File: src/rtl/video_write_port.sv
// CPU write-bus responder: buffers playfield RAM writes in a FIFO drained on
// video grant cycles, and double-buffers sprite/background registers per frame.
module video_write_port #(
  parameter int          FIFO_DEPTH = 8,
  parameter logic [15:0] REG_BASE   = 16'hF000
) (
  input  logic        i_Clk,
  input  logic        i_Rst_n,
  input  logic        i_Cpu_Write,
  input  logic [15:0] i_Cpu_Addr,
  input  logic [15:0] i_Cpu_Data,
  output logic        o_Cpu_Stall,
  input  logic        i_Frame_Start,
  input  logic        i_Pf_Grant,
  output logic        o_Pf_Write,
  output logic [9:0]  o_Pf_Addr,
  output logic [7:0]  o_Pf_Data,
  output logic [5:0]  o_Sprite_Num,
  output logic [9:0]  o_Sprite_X,
  output logic [9:0]  o_Sprite_Y,
  output logic        o_Sprite_En,
  output logic [8:0]  o_Bg_Color,
  output logic [7:0]  o_Drop_Count
);

  localparam int AW = (FIFO_DEPTH > 1) ? $clog2(FIFO_DEPTH) : 1;
  localparam int CW = AW + 1;
  localparam logic [CW-1:0] FULL_CNT = CW'(FIFO_DEPTH);

  localparam logic [15:0] ADDR_NUM = REG_BASE + 16'd0;
  localparam logic [15:0] ADDR_X   = REG_BASE + 16'd1;
  localparam logic [15:0] ADDR_Y   = REG_BASE + 16'd2;
  localparam logic [15:0] ADDR_EN  = REG_BASE + 16'd3;
  localparam logic [15:0] ADDR_BG  = REG_BASE + 16'd4;

  logic [17:0]   mem_q [FIFO_DEPTH];
  logic [AW-1:0] wr_ptr_q, wr_ptr_d;
  logic [AW-1:0] rd_ptr_q, rd_ptr_d;
  logic [CW-1:0] count_q, count_d;
  logic [7:0]    drop_q, drop_d;

  logic [5:0] sh_num_q, sh_num_d;
  logic [9:0] sh_x_q, sh_x_d;
  logic [9:0] sh_y_q, sh_y_d;
  logic       sh_en_q, sh_en_d;
  logic [8:0] sh_bg_q, sh_bg_d;

  logic [5:0] act_num_q;
  logic [9:0] act_x_q;
  logic [9:0] act_y_q;
  logic       act_en_q;
  logic [8:0] act_bg_q;

  logic full, empty, pf_hit, push, pop, drop;
  logic unused_data_bits;

  assign unused_data_bits = ^i_Cpu_Data[15:10];

  assign full   = (count_q == FULL_CNT);
  assign empty  = (count_q == '0);
  assign pf_hit = i_Cpu_Write && (i_Cpu_Addr[15:10] == 6'd0);
  // A full FIFO drops the write even when a pop frees a slot this same cycle.
  assign push   = pf_hit && !full;
  assign drop   = pf_hit && full;
  assign pop    = i_Pf_Grant && !empty;

  assign o_Cpu_Stall = full;
  assign o_Pf_Write  = pop;
  assign o_Pf_Addr   = empty ? 10'd0 : mem_q[rd_ptr_q][17:8];
  assign o_Pf_Data   = empty ? 8'd0  : mem_q[rd_ptr_q][7:0];

  always_comb begin
    wr_ptr_d = wr_ptr_q;
    rd_ptr_d = rd_ptr_q;
    count_d  = count_q;
    drop_d   = drop_q;
    if (push) wr_ptr_d = wr_ptr_q + 1'b1;
    if (pop)  rd_ptr_d = rd_ptr_q + 1'b1;
    case ({push, pop})
      2'b10:   count_d = count_q + 1'b1;
      2'b01:   count_d = count_q - 1'b1;
      default: count_d = count_q;
    endcase
    if (drop && (drop_q != 8'hFF)) drop_d = drop_q + 8'd1;
  end

  always_comb begin
    sh_num_d = sh_num_q;
    sh_x_d   = sh_x_q;
    sh_y_d   = sh_y_q;
    sh_en_d  = sh_en_q;
    sh_bg_d  = sh_bg_q;
    if (i_Cpu_Write) begin
      if (i_Cpu_Addr == ADDR_NUM) sh_num_d = i_Cpu_Data[5:0];
      if (i_Cpu_Addr == ADDR_X)   sh_x_d   = i_Cpu_Data[9:0];
      if (i_Cpu_Addr == ADDR_Y)   sh_y_d   = i_Cpu_Data[9:0];
      if (i_Cpu_Addr == ADDR_EN)  sh_en_d  = i_Cpu_Data[0];
      if (i_Cpu_Addr == ADDR_BG)  sh_bg_d  = i_Cpu_Data[8:0];
    end
  end

  // FIFO storage carries no reset; validity is tracked by the pointers/count.
  always_ff @(posedge i_Clk) begin
    if (push) mem_q[wr_ptr_q] <= {i_Cpu_Addr[9:0], i_Cpu_Data[7:0]};
  end

  always_ff @(posedge i_Clk or negedge i_Rst_n) begin
    if (!i_Rst_n) begin
      wr_ptr_q <= '0;
      rd_ptr_q <= '0;
      count_q  <= '0;
      drop_q   <= '0;
    end else begin
      wr_ptr_q <= wr_ptr_d;
      rd_ptr_q <= rd_ptr_d;
      count_q  <= count_d;
      drop_q   <= drop_d;
    end
  end

  // Committing the next-state shadow gives write-through on a frame-start write.
  always_ff @(posedge i_Clk or negedge i_Rst_n) begin
    if (!i_Rst_n) begin
      sh_num_q  <= '0;
      sh_x_q    <= '0;
      sh_y_q    <= '0;
      sh_en_q   <= 1'b0;
      sh_bg_q   <= '0;
      act_num_q <= '0;
      act_x_q   <= '0;
      act_y_q   <= '0;
      act_en_q  <= 1'b0;
      act_bg_q  <= '0;
    end else begin
      sh_num_q <= sh_num_d;
      sh_x_q   <= sh_x_d;
      sh_y_q   <= sh_y_d;
      sh_en_q  <= sh_en_d;
      sh_bg_q  <= sh_bg_d;
      if (i_Frame_Start) begin
        act_num_q <= sh_num_d;
        act_x_q   <= sh_x_d;
        act_y_q   <= sh_y_d;
        act_en_q  <= sh_en_d;
        act_bg_q  <= sh_bg_d;
      end
    end
  end

  assign o_Sprite_Num = act_num_q;
  assign o_Sprite_X   = act_x_q;
  assign o_Sprite_Y   = act_y_q;
  assign o_Sprite_En  = act_en_q;
  assign o_Bg_Color   = act_bg_q;
  assign o_Drop_Count = drop_q;

endmodule
File: config.mk
export PLATFORM = ihp-sg13g2
export DESIGN_NAME = video_write_port
export DESIGN_NICKNAME = d
export VERILOG_FILES = /design/src/rtl/video_write_port.sv
export SDC_FILE = /design/constraint.sdc
export NUM_CORES = 1
export LEC_CHECK = 0
export BUFFER_PORTS_ARGS = -buffer_cell sg13g2_buf_4
export CORE_UTILIZATION = 45
export DETAILED_ROUTE_END_ITERATION = 10
export PLACE_DENSITY = 0.65
export SLEW_MARGIN = 5
export SYNTH_ARGS = -nofsm -noshare
export SYNTH_HDL_FRONTEND = slang
export SYNTH_SLANG_ARGS = --single-unit
File: constraint.sdc
create_clock -name i_Clk -period 1.8 [get_ports i_Clk]
set_input_delay 0.36 -clock i_Clk [delete_from_list [all_inputs] [get_ports i_Clk]]
set_output_delay 0.36 -clock i_Clk [all_outputs]
set_load 0.05 [all_outputs]
==> flow_metrics.py, run 1 <==
metrics = {
    "run_status": {
        "status": "complete, no violations",
    },
    "clock_tree": {
        "cts.htree.levels": 3,
        "clkSinkCount": 234,
        "clock_path_buffers": 3,
        "clkTransAtPathRegs_ps": 20,
        "hold_buffers": 0,
        "clock_latency_ps": 290,
        "cts-root-buf": "buf_8",
        "cts_buffers": 39,
        "cts_tree": "done",
        "post-cts-setup-buffer-count": 0,
    },
    "die": {
        "dieArea_mm2": 0.05776,
        "die_w_um": 240.3,
        "rows": 53,
        "tapCellCount": 0,
        "ios": 101,
        "start_util_pct": 46.21,
        "core_mm2": 0.04106,
        "die_h_um": 240.3,
    },
    "logic_synthesis": {
        "synth.distinct_cells": 35,
        "avgSynthCellArea_um2": 27.10,
        "yosysWarnings": 1,
        "netlist.area_leader.share_pct": 60.42,
        "synth_largest_area_cell": "dfrbpq_1",
        "syn_area_mm2": 0.01897,
        "seq_area_frac_synth_pct": 60.42,
        "synthTopCellsByArea": "dfrbpq_1 (60%), mux2_1 (21%), mux4_1 (7.2%), buf_1 (1.2%), nand2b_1 (1.2%)",
        "synth_cells": 700,
        "synth-seq-cells": 234,
    },
    "timing": {
        "worst_slack_ps": 124.4,
        "rsz0062_at_grt": "false",
        "post-route-min-period_ps": 1676,
        "finClkSkew_ps": 6.680,
        "report.final.hold_viol_count": 0,
        "timing.fmax_mhz": 596.8,
        "tightestPinTransition_ps": 324.2,
        "relSlewSlack_pct": 87.07,
        "slew_violations": 0,
        "setup_viol": 0,
        "finalCritPeriodShare_pct": 93.09,
        "drv_fanout": 0,
    },
    "route": {
        "ant_nets": 0,
        "wl_um": 31370,
        "drt_pass1_iterations": 4,
        "vias": 5925,
        "avgRoutedWirePerCell_um": 30.84,
        "via_per_inst": 5.826,
        "drcViolationCount": 0,
        "drtIter0Drc": 221,
    },
    "pwr": {
        "powerDensity_mw_per_mm2": 592.5,
        "p_total_mw": 13.88,
        "switching_share_pct": 16.95,
        "vdd_ir_drop_max_uv": 7664,
        "power_switching_mw": 2.352,
        "pwr-share-seq_pct": 52.9,
        "intPower_mw": 11.52,
        "power.leakage_nw": 1283,
        "pwr-share-clk_pct": 32.8,
        "power_frac_comb_pct": 14.4,
    },
    "placed_design": {
        "port_buffers": 94,
        "place_ws_ps": -53.07,
        "place_hpwl_um": 23150,
        "gp_congestion": 0.5239,
    },
    "setup_path": {
        "critPathKind": "reg -> out",
        "start_kind": "flip-flop",
        "critPathArrivalTime_ps": 1320,
        "timing.rr.start": "count_q[2]",
        "crit_path_end_kind": "primary output",
        "r2r_setup_slack_ps": 390,
        "reg2reg_depth": 6,
        "worst_ep_required_time_ps": 1440,
        "cp_max_fo": 8,
        "r2r_end": "mem_q[4][1]",
    },
    "final_layout": {
        "insertedDiodeCount": 0,
        "drive_above_1_share_pct": 18.39,
        "fill_cells": 2021,
        "nets": 1053,
        "synthToLayoutAreaGrowth_pct": 23.43,
    },
    "grt": {
        "grt_first_pass_wirelength_um": 48870,
        "grt_max_degree": 9,
        "grt_pass1_vias": 6857,
        "grt_use_total_pct": 7.330,
        "grt-ovfl-total": 0,
        "grt_antenna_before_repair": 0,
    },
    "run": {
        "maxCapViolations": 0,
    },
    "min_path": {
        "hp-class": "in -> async",
    },
}
routing by layer:
| metal | GRT usage, % | up-vias | wire length [um] |
|---|---|---|---|
| Metal1 | - | 3226 | - |
| Metal5 | 0 | - | 0 |
| Metal2 | 16.59 | 2677 | 15730 |
| Metal3 | 12.94 | 22 | 15480 |
| Metal4 | 0.09819 | 0 | 161 |
flip-flops by register name (all words and copies together), names as in the netlist:
register      count
o_Sprite_En       1
mem_q           144
o_Sprite_Y       10
rd_ptr_q          3
o_Bg_Color        9
sh_x_q           10
o_Sprite_X       10
o_Sprite_Num      6
wr_ptr_q          3
sh_en_q           1
count_q           4
sh_bg_q           9
o_Drop_Count      8
sh_num_q          6
sh_y_q           10
cells by family (layout without fill, tap and decap cells):
logic type             Yosys count  in the layout  synth area share [%]
AO/OA/AOI/OAI                   29             29                 1.482
XOR/XNOR                         9              9                0.6885
buffers and inverters           70            244                 4.055
flip-flops                     234            234                 60.42
other                            1            144               0.03825
multiplexers                   255            255                 28.17
AND/OR/NAND/NOR                102            102                 5.145
cells in the mapped netlist (all sizes together):
master / number
a21o: 3
a21oi: 22
a221oi: 1
a22oi: 1
and2: 1
and3: 4
and4: 1
buf: 63
dfrbpq: 234
inv: 7
mux2: 219
mux4: 36
nand2: 22
nand2b: 25
nand3: 7
nand4: 7
nor2: 11
nor2b: 2
nor3: 8
nor4: 4
o21ai: 2
or2: 6
or3: 3
or4: 1
tiehi: 1
xnor2: 6
xor2: 3
placed cells by master (no fill, tap or decap), drive strengths merged:
cell type,instances
tiehi,144
or3,3
a21o,3
mux2,219
o21ai,2
nor4,4
and4,1
nand2,22
a22oi,1
and2,1
buf,237
nor3,8
xnor2,6
nor2b,2
nor2,11
nand2b,25
nand3,7
dfrbpq,234
nand4,7
or4,1
mux4,36
a21oi,22
or2,6
xor2,3
and3,4
inv,7
a221oi,1
final cells by class:
type                            count  area [um^2]  share of cell area [%]
Tie cell                          144         1045                   4.463
Clock buffer                       42         1709                   7.298
Inverter                            7        38.10                  0.1627
Sequential cell                   234        11470                   48.96
Timing Repair Buffer              195         2417                   10.32
Multi-Input combinational cell    395         6744                   28.80
per-stage QoR:
stage	setup TNS, ps	instance area [um^2]	hold slack [ps]	instances	util [%]
after floorplan	0	20010	282.7	843	-
after global placement	-387.6	21650	282.7	975	52.72
after detailed placement	-792.0	21650	283.4	975	52.72
after CTS	0	23390	270.0	1017	56.97
after global routing	0	23420	270.3	1017	57.03
final	0	23420	287.7	1017	57.03
worst max-delay path: stages, from the launching register on:
cell and delay (ps):
dfrbpq_1 210, buf_8 120, buf_4 180, mux4_1 190, nand2b_1 60, a21oi_1 110
buf_4 160
worst max-delay path by stage:
stage                   startpoint            to  slack, ps  depth (start not counted)
finish                 rd_ptr_q[0]  o_Pf_Addr[0]        120                          6
global route           rd_ptr_q[0]  o_Pf_Data[1]         20                          6
CTS                    rd_ptr_q[0]  o_Pf_Addr[0]          3                          6
detailed placement  i_Cpu_Addr[13]   mem_q[4][9]        -50                          7
global placement    i_Cpu_Addr[13]   mem_q[4][9]        -40                          7
floorplan              rd_ptr_q[0]  o_Pf_Data[0]        190                          6
power by group through the flow:
stage               logic, mW  clock network [mW]  registers [mW]
floorplan                1.54                   0            7.32
global placement         1.96                   0            7.39
detailed placement       1.97                   0            7.39
CTS                      1.99                4.60            7.33
global route             2.11                4.77            7.35
finish                   2.00                4.55            7.33
repair_timing:
item / 4_1_cts / 5_1_grt
gates cloned: 0 / 0
pin swaps: 0 / 1
setup endpoints to repair: 12 / 10
resized for setup: 5 / 5
Note: power is estimated with default switching activity, not from simulation.
==> inputs of run 2 (changes only) <==
Settings changed: PLACE_DENSITY 0.65 to 0.68.
Clock period 1.8 ns to 1.4 ns, I/O delays scaled along.
==> run 2 against run 1 <==
The run now ends with setup timing unresolved; register-to-register slack got worse by 340 ps; clock skew rose by 1.3 ps; critical path depth did not move; sequential share of layout area fell by 2.1 points; final area rose by 4.5%; worst hold slack got worse by 93 ps.
==> flow_metrics.py, run 2 (synthesized netlist as in run 1, its figures left out) <==
metrics = {
    "route": {
        "wl_um": 32660,
        "drcViolationCount": 0,
        "drt_pass1_iterations": 4,
        "avgRoutedWirePerCell_um": 30.96,
        "drtIter0Drc": 193,
        "vias": 6101,
        "ant_nets": 0,
        "via_per_inst": 5.783,
    },
    "final_layout": {
        "largest_reg_flops": 144,
        "largest-register": "mem_q",
        "final_cell_mix": "dfrbpq_1 (228), mux2_1 (219), tiehi (144), buf_4 (90), buf_1 (79)",
        "final_common_cell": "dfrbpq_1",
        "fin_area_mm2": 0.02446,
        "instances_no_fill": 1055,
        "nets": 1091,
        "drive_above_1_share_pct": 23.03,
        "insertedDiodeCount": 0,
        "synthToLayoutAreaGrowth_pct": 28.94,
    },
    "setup_path": {
        "critPathArrivalTime_ps": 1210,
        "start_kind": "flip-flop",
        "worst_ep_required_time_ps": 1120,
        "crit_path_end_kind": "primary output",
        "cp_max_fo": 6,
        "crit_chain": "buf_16, buf_16, mux4_1, nand2b_1, a21oi_2, buf_8",
        "critical_path_buf_inv_count": 3,
        "crit_slowest_cell": "dfrbpq_2",
        "crit_top_cell": "buf_16",
        "slowest_delay_ps": 230,
        "critPathKind": "reg -> out",
        "cp_top_family": "buffers and inverters",
    },
    "placed_design": {
        "port_buffers": 94,
        "place_hpwl_um": 24020,
        "post_dp_cell_area_mm2": 0.02198,
        "dp.cells": 991,
        "gp_congestion": 0.5134,
    },
    "clock_tree": {
        "cts-root-buf": "buf_8",
        "clock_path_buffers": 3,
        "cts_tree": "done",
        "clock_latency_ps": 290,
        "cts.htree.levels": 3,
        "hold_buffers": 0,
        "clkTransAtPathRegs_ps": 30,
        "cts_buffers": 39,
        "clkSinkCount": 234,
    },
    "grt": {
        "grt_max_degree": 9,
        "grt_antenna_before_repair": 0,
        "grt_use_total_pct": 7.498,
        "grt_first_pass_wirelength_um": 49980,
        "grt_pass1_vias": 6848,
        "grt-ovfl-total": 0,
    },
    "timing": {
        "post-route-min-period_ps": 1487,
        "slew_violations": 0,
        "setup_viol": 18,
        "drv_fanout": 0,
        "tightestPinTransition_ps": 247.4,
        "rsz0062_at_grt": "true",
        "finalCritPeriodShare_pct": 106.2,
        "timing.fmax_mhz": 672.7,
        "finClkSkew_ps": 7.976,
        "report.final.hold_viol_count": 0,
        "worst_slack_ps": -86.50,
        "setup_tns_ps": -1163,
        "relSlewSlack_pct": 90.13,
    },
    "die": {
        "die_w_um": 240.3,
        "tapCellCount": 0,
        "start_util_pct": 46.21,
        "core_mm2": 0.04106,
        "ios": 101,
        "rows": 53,
        "die_h_um": 240.3,
        "dieArea_mm2": 0.05776,
    },
    "pwr": {
        "p_total_mw": 18.38,
        "vdd_ir_drop_max_uv": 10510,
        "powerDensity_mw_per_mm2": 751.4,
        "power.leakage_nw": 1243,
    },
    "run_status": {
        "violations": "setup timing",
        "status": "complete, but fails checks",
    },
    "min_path": {
        "hp-class": "in -> async",
    },
    "run": {
        "maxCapViolations": 0,
    },
}
-- run 2: cell type report --
type | instances | area (um^2)
Fill cell | 1961 | 16600
Sequential cell | 234 | 11470
Multi-Input combinational cell | 395 | 6895
Timing Repair Buffer | 233 | 3302
Clock buffer | 42 | 1709
Tie cell | 144 | 1045
Inverter | 7 | 38.10
-- run 2: final timing paths --
path / to / cells past startpoint / slack [ps] / start
setup / recovery: o_Pf_Data[6] / 6 / -90 / rd_ptr_q[0]
hold / removal: sh_x_q[9] / 1 / 190 / i_Rst_n
setup reg to reg: mem_q[1][9] / 8 / 50 / count_q[1]
hold reg to reg: o_Drop_Count[3] / 1 / 290 / o_Drop_Count[3]
max in group asynchronous: sh_bg_q[8] / 4 / 680 / i_Rst_n
min in group i_Clk: sh_y_q[9] / 2 / 210 / i_Cpu_Data[9]
-- run 2: timing repair --
item | CTS | global route
setup buffers | 7 | 16
resized for setup | 52 | 29
pin swaps | 15 | 14
setup endpoints to repair | 20 | 130
-- run 2: worst register-to-register path, stage by stage, from the launching register on --
cell	delay [ps]
dfrbpq_2	210
or2_1	110
nor2_2	80
buf_1	90
nor3_2	180
nand3_1	200
buf_8	150
buf_8	90
mux2_1	120
-- run 2: report_power, final --
part / switching (mW) / internal [mW]
Sequential: 0.155 / 9.31
Combinational: 1.06 / 1.98
Clock: 1.98 / 3.89
-- run 2: per-stage QoR --
step           hold slack (ps)  worst slack, ps  util [%]
5_1_grt                  165.5           -166.3     59.58
6_report                 194.4           -86.50     59.58
4_1_cts                  172.5           -120.0     58.81
2_1_floorplan            282.7           -75.49         -
3_5_place_dp             289.6           -295.5     53.53
3_3_place_gp             284.3           -253.3     53.49
-- run 2: routing by layer --
metal,routed length (um),track usage [%],up-vias
Metal1,-,-,3306
Metal2,17070,17.45,2769
Metal3,15450,12.94,26
Metal4,138,0,0
Metal5,0,0,-
==> inputs of run 3 (changes only) <==
Settings changed: CORE_UTILIZATION 45 to 40, PLACE_DENSITY 0.68 to unset.
==> run 3 against run 2 <==
Clock skew increased by 3.5 ps; the flow still finishes with violations (setup timing); largest power group unchanged; combinational power grew 1%; power decreased by 0.15%; non-clock buffer count down 9; sequential power fell by 0.6%; worst hold slack improved by 16 ps; first-iteration DRC count is 27% higher; highest routed layer unchanged; register-to-register slack improved by 70 ps; sequential cell count is the same; largest cell class unchanged.
==> flow_metrics.py, run 3 (synthesized netlist as in run 1, its figures left out) <==
metrics = {
    "run_status": {
        "status": "complete, but fails checks",
        "violations": "setup timing",
    },
    "clock_tree": {
        "cts_buffers": 39,
        "clock_path_buffers": 3,
        "cts-root-buf": "buf_8",
        "clkTransAtPathRegs_ps": 30,
        "cts_tree": "done",
        "cts.htree.levels": 3,
        "clkSinkCount": 234,
        "clock_latency_ps": 290,
    },
    "die": {
        "ios": 101,
        "tapCellCount": 0,
        "die_w_um": 252.8,
        "die_h_um": 252.8,
        "start_util_pct": 40.50,
        "rows": 57,
        "dieArea_mm2": 0.06390,
        "core_mm2": 0.04685,
    },
    "grt": {
        "grt_max_degree": 9,
        "grt-ovfl-total": 0,
        "grt_use_total_pct": 6.497,
        "grt_antenna_before_repair": 0,
        "grt_first_pass_wirelength_um": 48490,
        "grt_pass1_vias": 6782,
    },
    "final_layout": {
        "final_cell_mix": "dfrbpq_1 (228), mux2_1 (219), tiehi (144), buf_4 (97), buf_1 (60)",
        "largest_reg_flops": 144,
        "largest-register": "mem_q",
        "fin_util_pct": 52.01,
        "multi_input_area_mm2": 0.006857,
        "fill_cells": 2399,
        "ff_latch_area_mm2": 0.01147,
        "nets": 1082,
        "instances_no_fill": 1046,
        "drive_above_1_share_pct": 23.23,
        "insertedDiodeCount": 0,
        "final_common_cell": "dfrbpq_1",
        "synthToLayoutAreaGrowth_pct": 28.42,
    },
    "route": {
        "metal4WireLength_um": 94,
        "ant_nets": 0,
        "via_per_inst": 5.740,
        "drtIter0Drc": 245,
        "wl_um": 31330,
        "vias": 6004,
        "avgRoutedWirePerCell_um": 29.95,
        "metal3_length_um": 15320,
        "drcViolationCount": 0,
        "drt_pass1_iterations": 4,
        "wl_metal2_um": 15910,
    },
    "setup_path": {
        "cp_top_family": "buffers and inverters",
        "slowest_delay_ps": 210,
        "critical_path_buf_inv_count": 3,
        "cp_max_fo": 6,
        "crit_top_cell": "buf_8",
        "start_kind": "flip-flop",
        "crit_chain": "buf_8, buf_16, mux4_1, nand2b_1, a21oi_2, buf_8",
        "crit_path_end_kind": "primary output",
        "worst_ep_required_time_ps": 1120,
        "critPathKind": "reg -> out",
        "crit_slowest_cell": "mux4_1",
        "critPathArrivalTime_ps": 1200,
    },
    "pwr": {
        "vdd_ir_drop_max_uv": 8788,
        "p_total_mw": 18.35,
        "power.leakage_nw": 1612,
        "powerDensity_mw_per_mm2": 753.3,
    },
    "placed_design": {
        "gp_congestion": 0.5140,
        "dp.cells": 992,
        "port_buffers": 94,
        "place_ws_ps": -251.3,
        "place_hpwl_um": 23360,
    },
    "timing": {
        "report.final.hold_viol_count": 0,
        "tightestPinTransition_ps": 273.0,
        "setup_viol": 18,
        "relSlewSlack_pct": 89.11,
        "rsz0062_at_grt": "true",
        "slew_violations": 0,
        "worst_slack_ps": -81.04,
        "drv_fanout": 0,
        "setup_tns_ps": -961.3,
        "finClkSkew_ps": 11.47,
        "post-route-min-period_ps": 1481,
        "timing.fmax_mhz": 675.2,
        "finalCritPeriodShare_pct": 105.8,
    },
    "min_path": {
        "hp-class": "in -> async",
    },
    "run": {
        "maxCapViolations": 0,
    },
}
[run 3: stage by stage]
step                cell area [um^2]  hold slack (ps)
global placement               22130            284.0
floorplan                      20240            282.7
detailed placement             22130            282.3
finish                         24370            210.7
global route                   24370            170.2
CTS                            24140            176.8
[run 3: worst paths after layout]
check | cells past startpoint | slack (ps) | end | start
max reg2reg | 7 | 120 | mem_q[3][14] | count_q[1]
max | 6 | -80 | o_Pf_Data[2] | rd_ptr_q[0]
max in group asynchronous | 3 | 750 | o_Sprite_Y[9] | i_Rst_n
min reg2reg | 1 | 290 | o_Drop_Count[3] | o_Drop_Count[3]
min in group i_Clk | 2 | 210 | sh_bg_q[6] | i_Cpu_Data[6]
min | 1 | 210 | sh_num_q[2] | i_Rst_n
[run 3: report_power, final]
part / total (mW) / switching (mW) / internal [mW]
Sequential: 9.41 / 0.106 / 9.31
Clock: 5.86 / 1.97 / 3.89
Combinational: 3.08 / 1.08 / 2.00
[run 3: metal layers]
| layer | GRT usage [%] | share of wire (%) | up-vias |
|---|---|---|---|
| Metal1 | - | - | 3288 |
| Metal2 | 14.62 | 51 | 2691 |
| Metal4 | 0 | 0.30 | 0 |
| Metal5 | 0 | 0 | - |
| Metal3 | 11.61 | 49 | 25 |
[run 3: repair_timing]
| item | CTS | global route |
|---|---|---|
| hold buffers | 0 | 0 |
| setup buffers | 3 | 9 |
| endpoints found under the setup margin | 20 | 36 |
| pin swaps | 10 | 13 |
| resized for setup | 39 | 19 |
[run 3: area by class of cell]
type	instances	share of cell area [%]
clock buffers	42	7.015
inverters	7	0.1564
multi-input cells	395	28.14
flip-flops and latches	234	47.09
tie cells	144	4.289
repair buffers	224	13.31
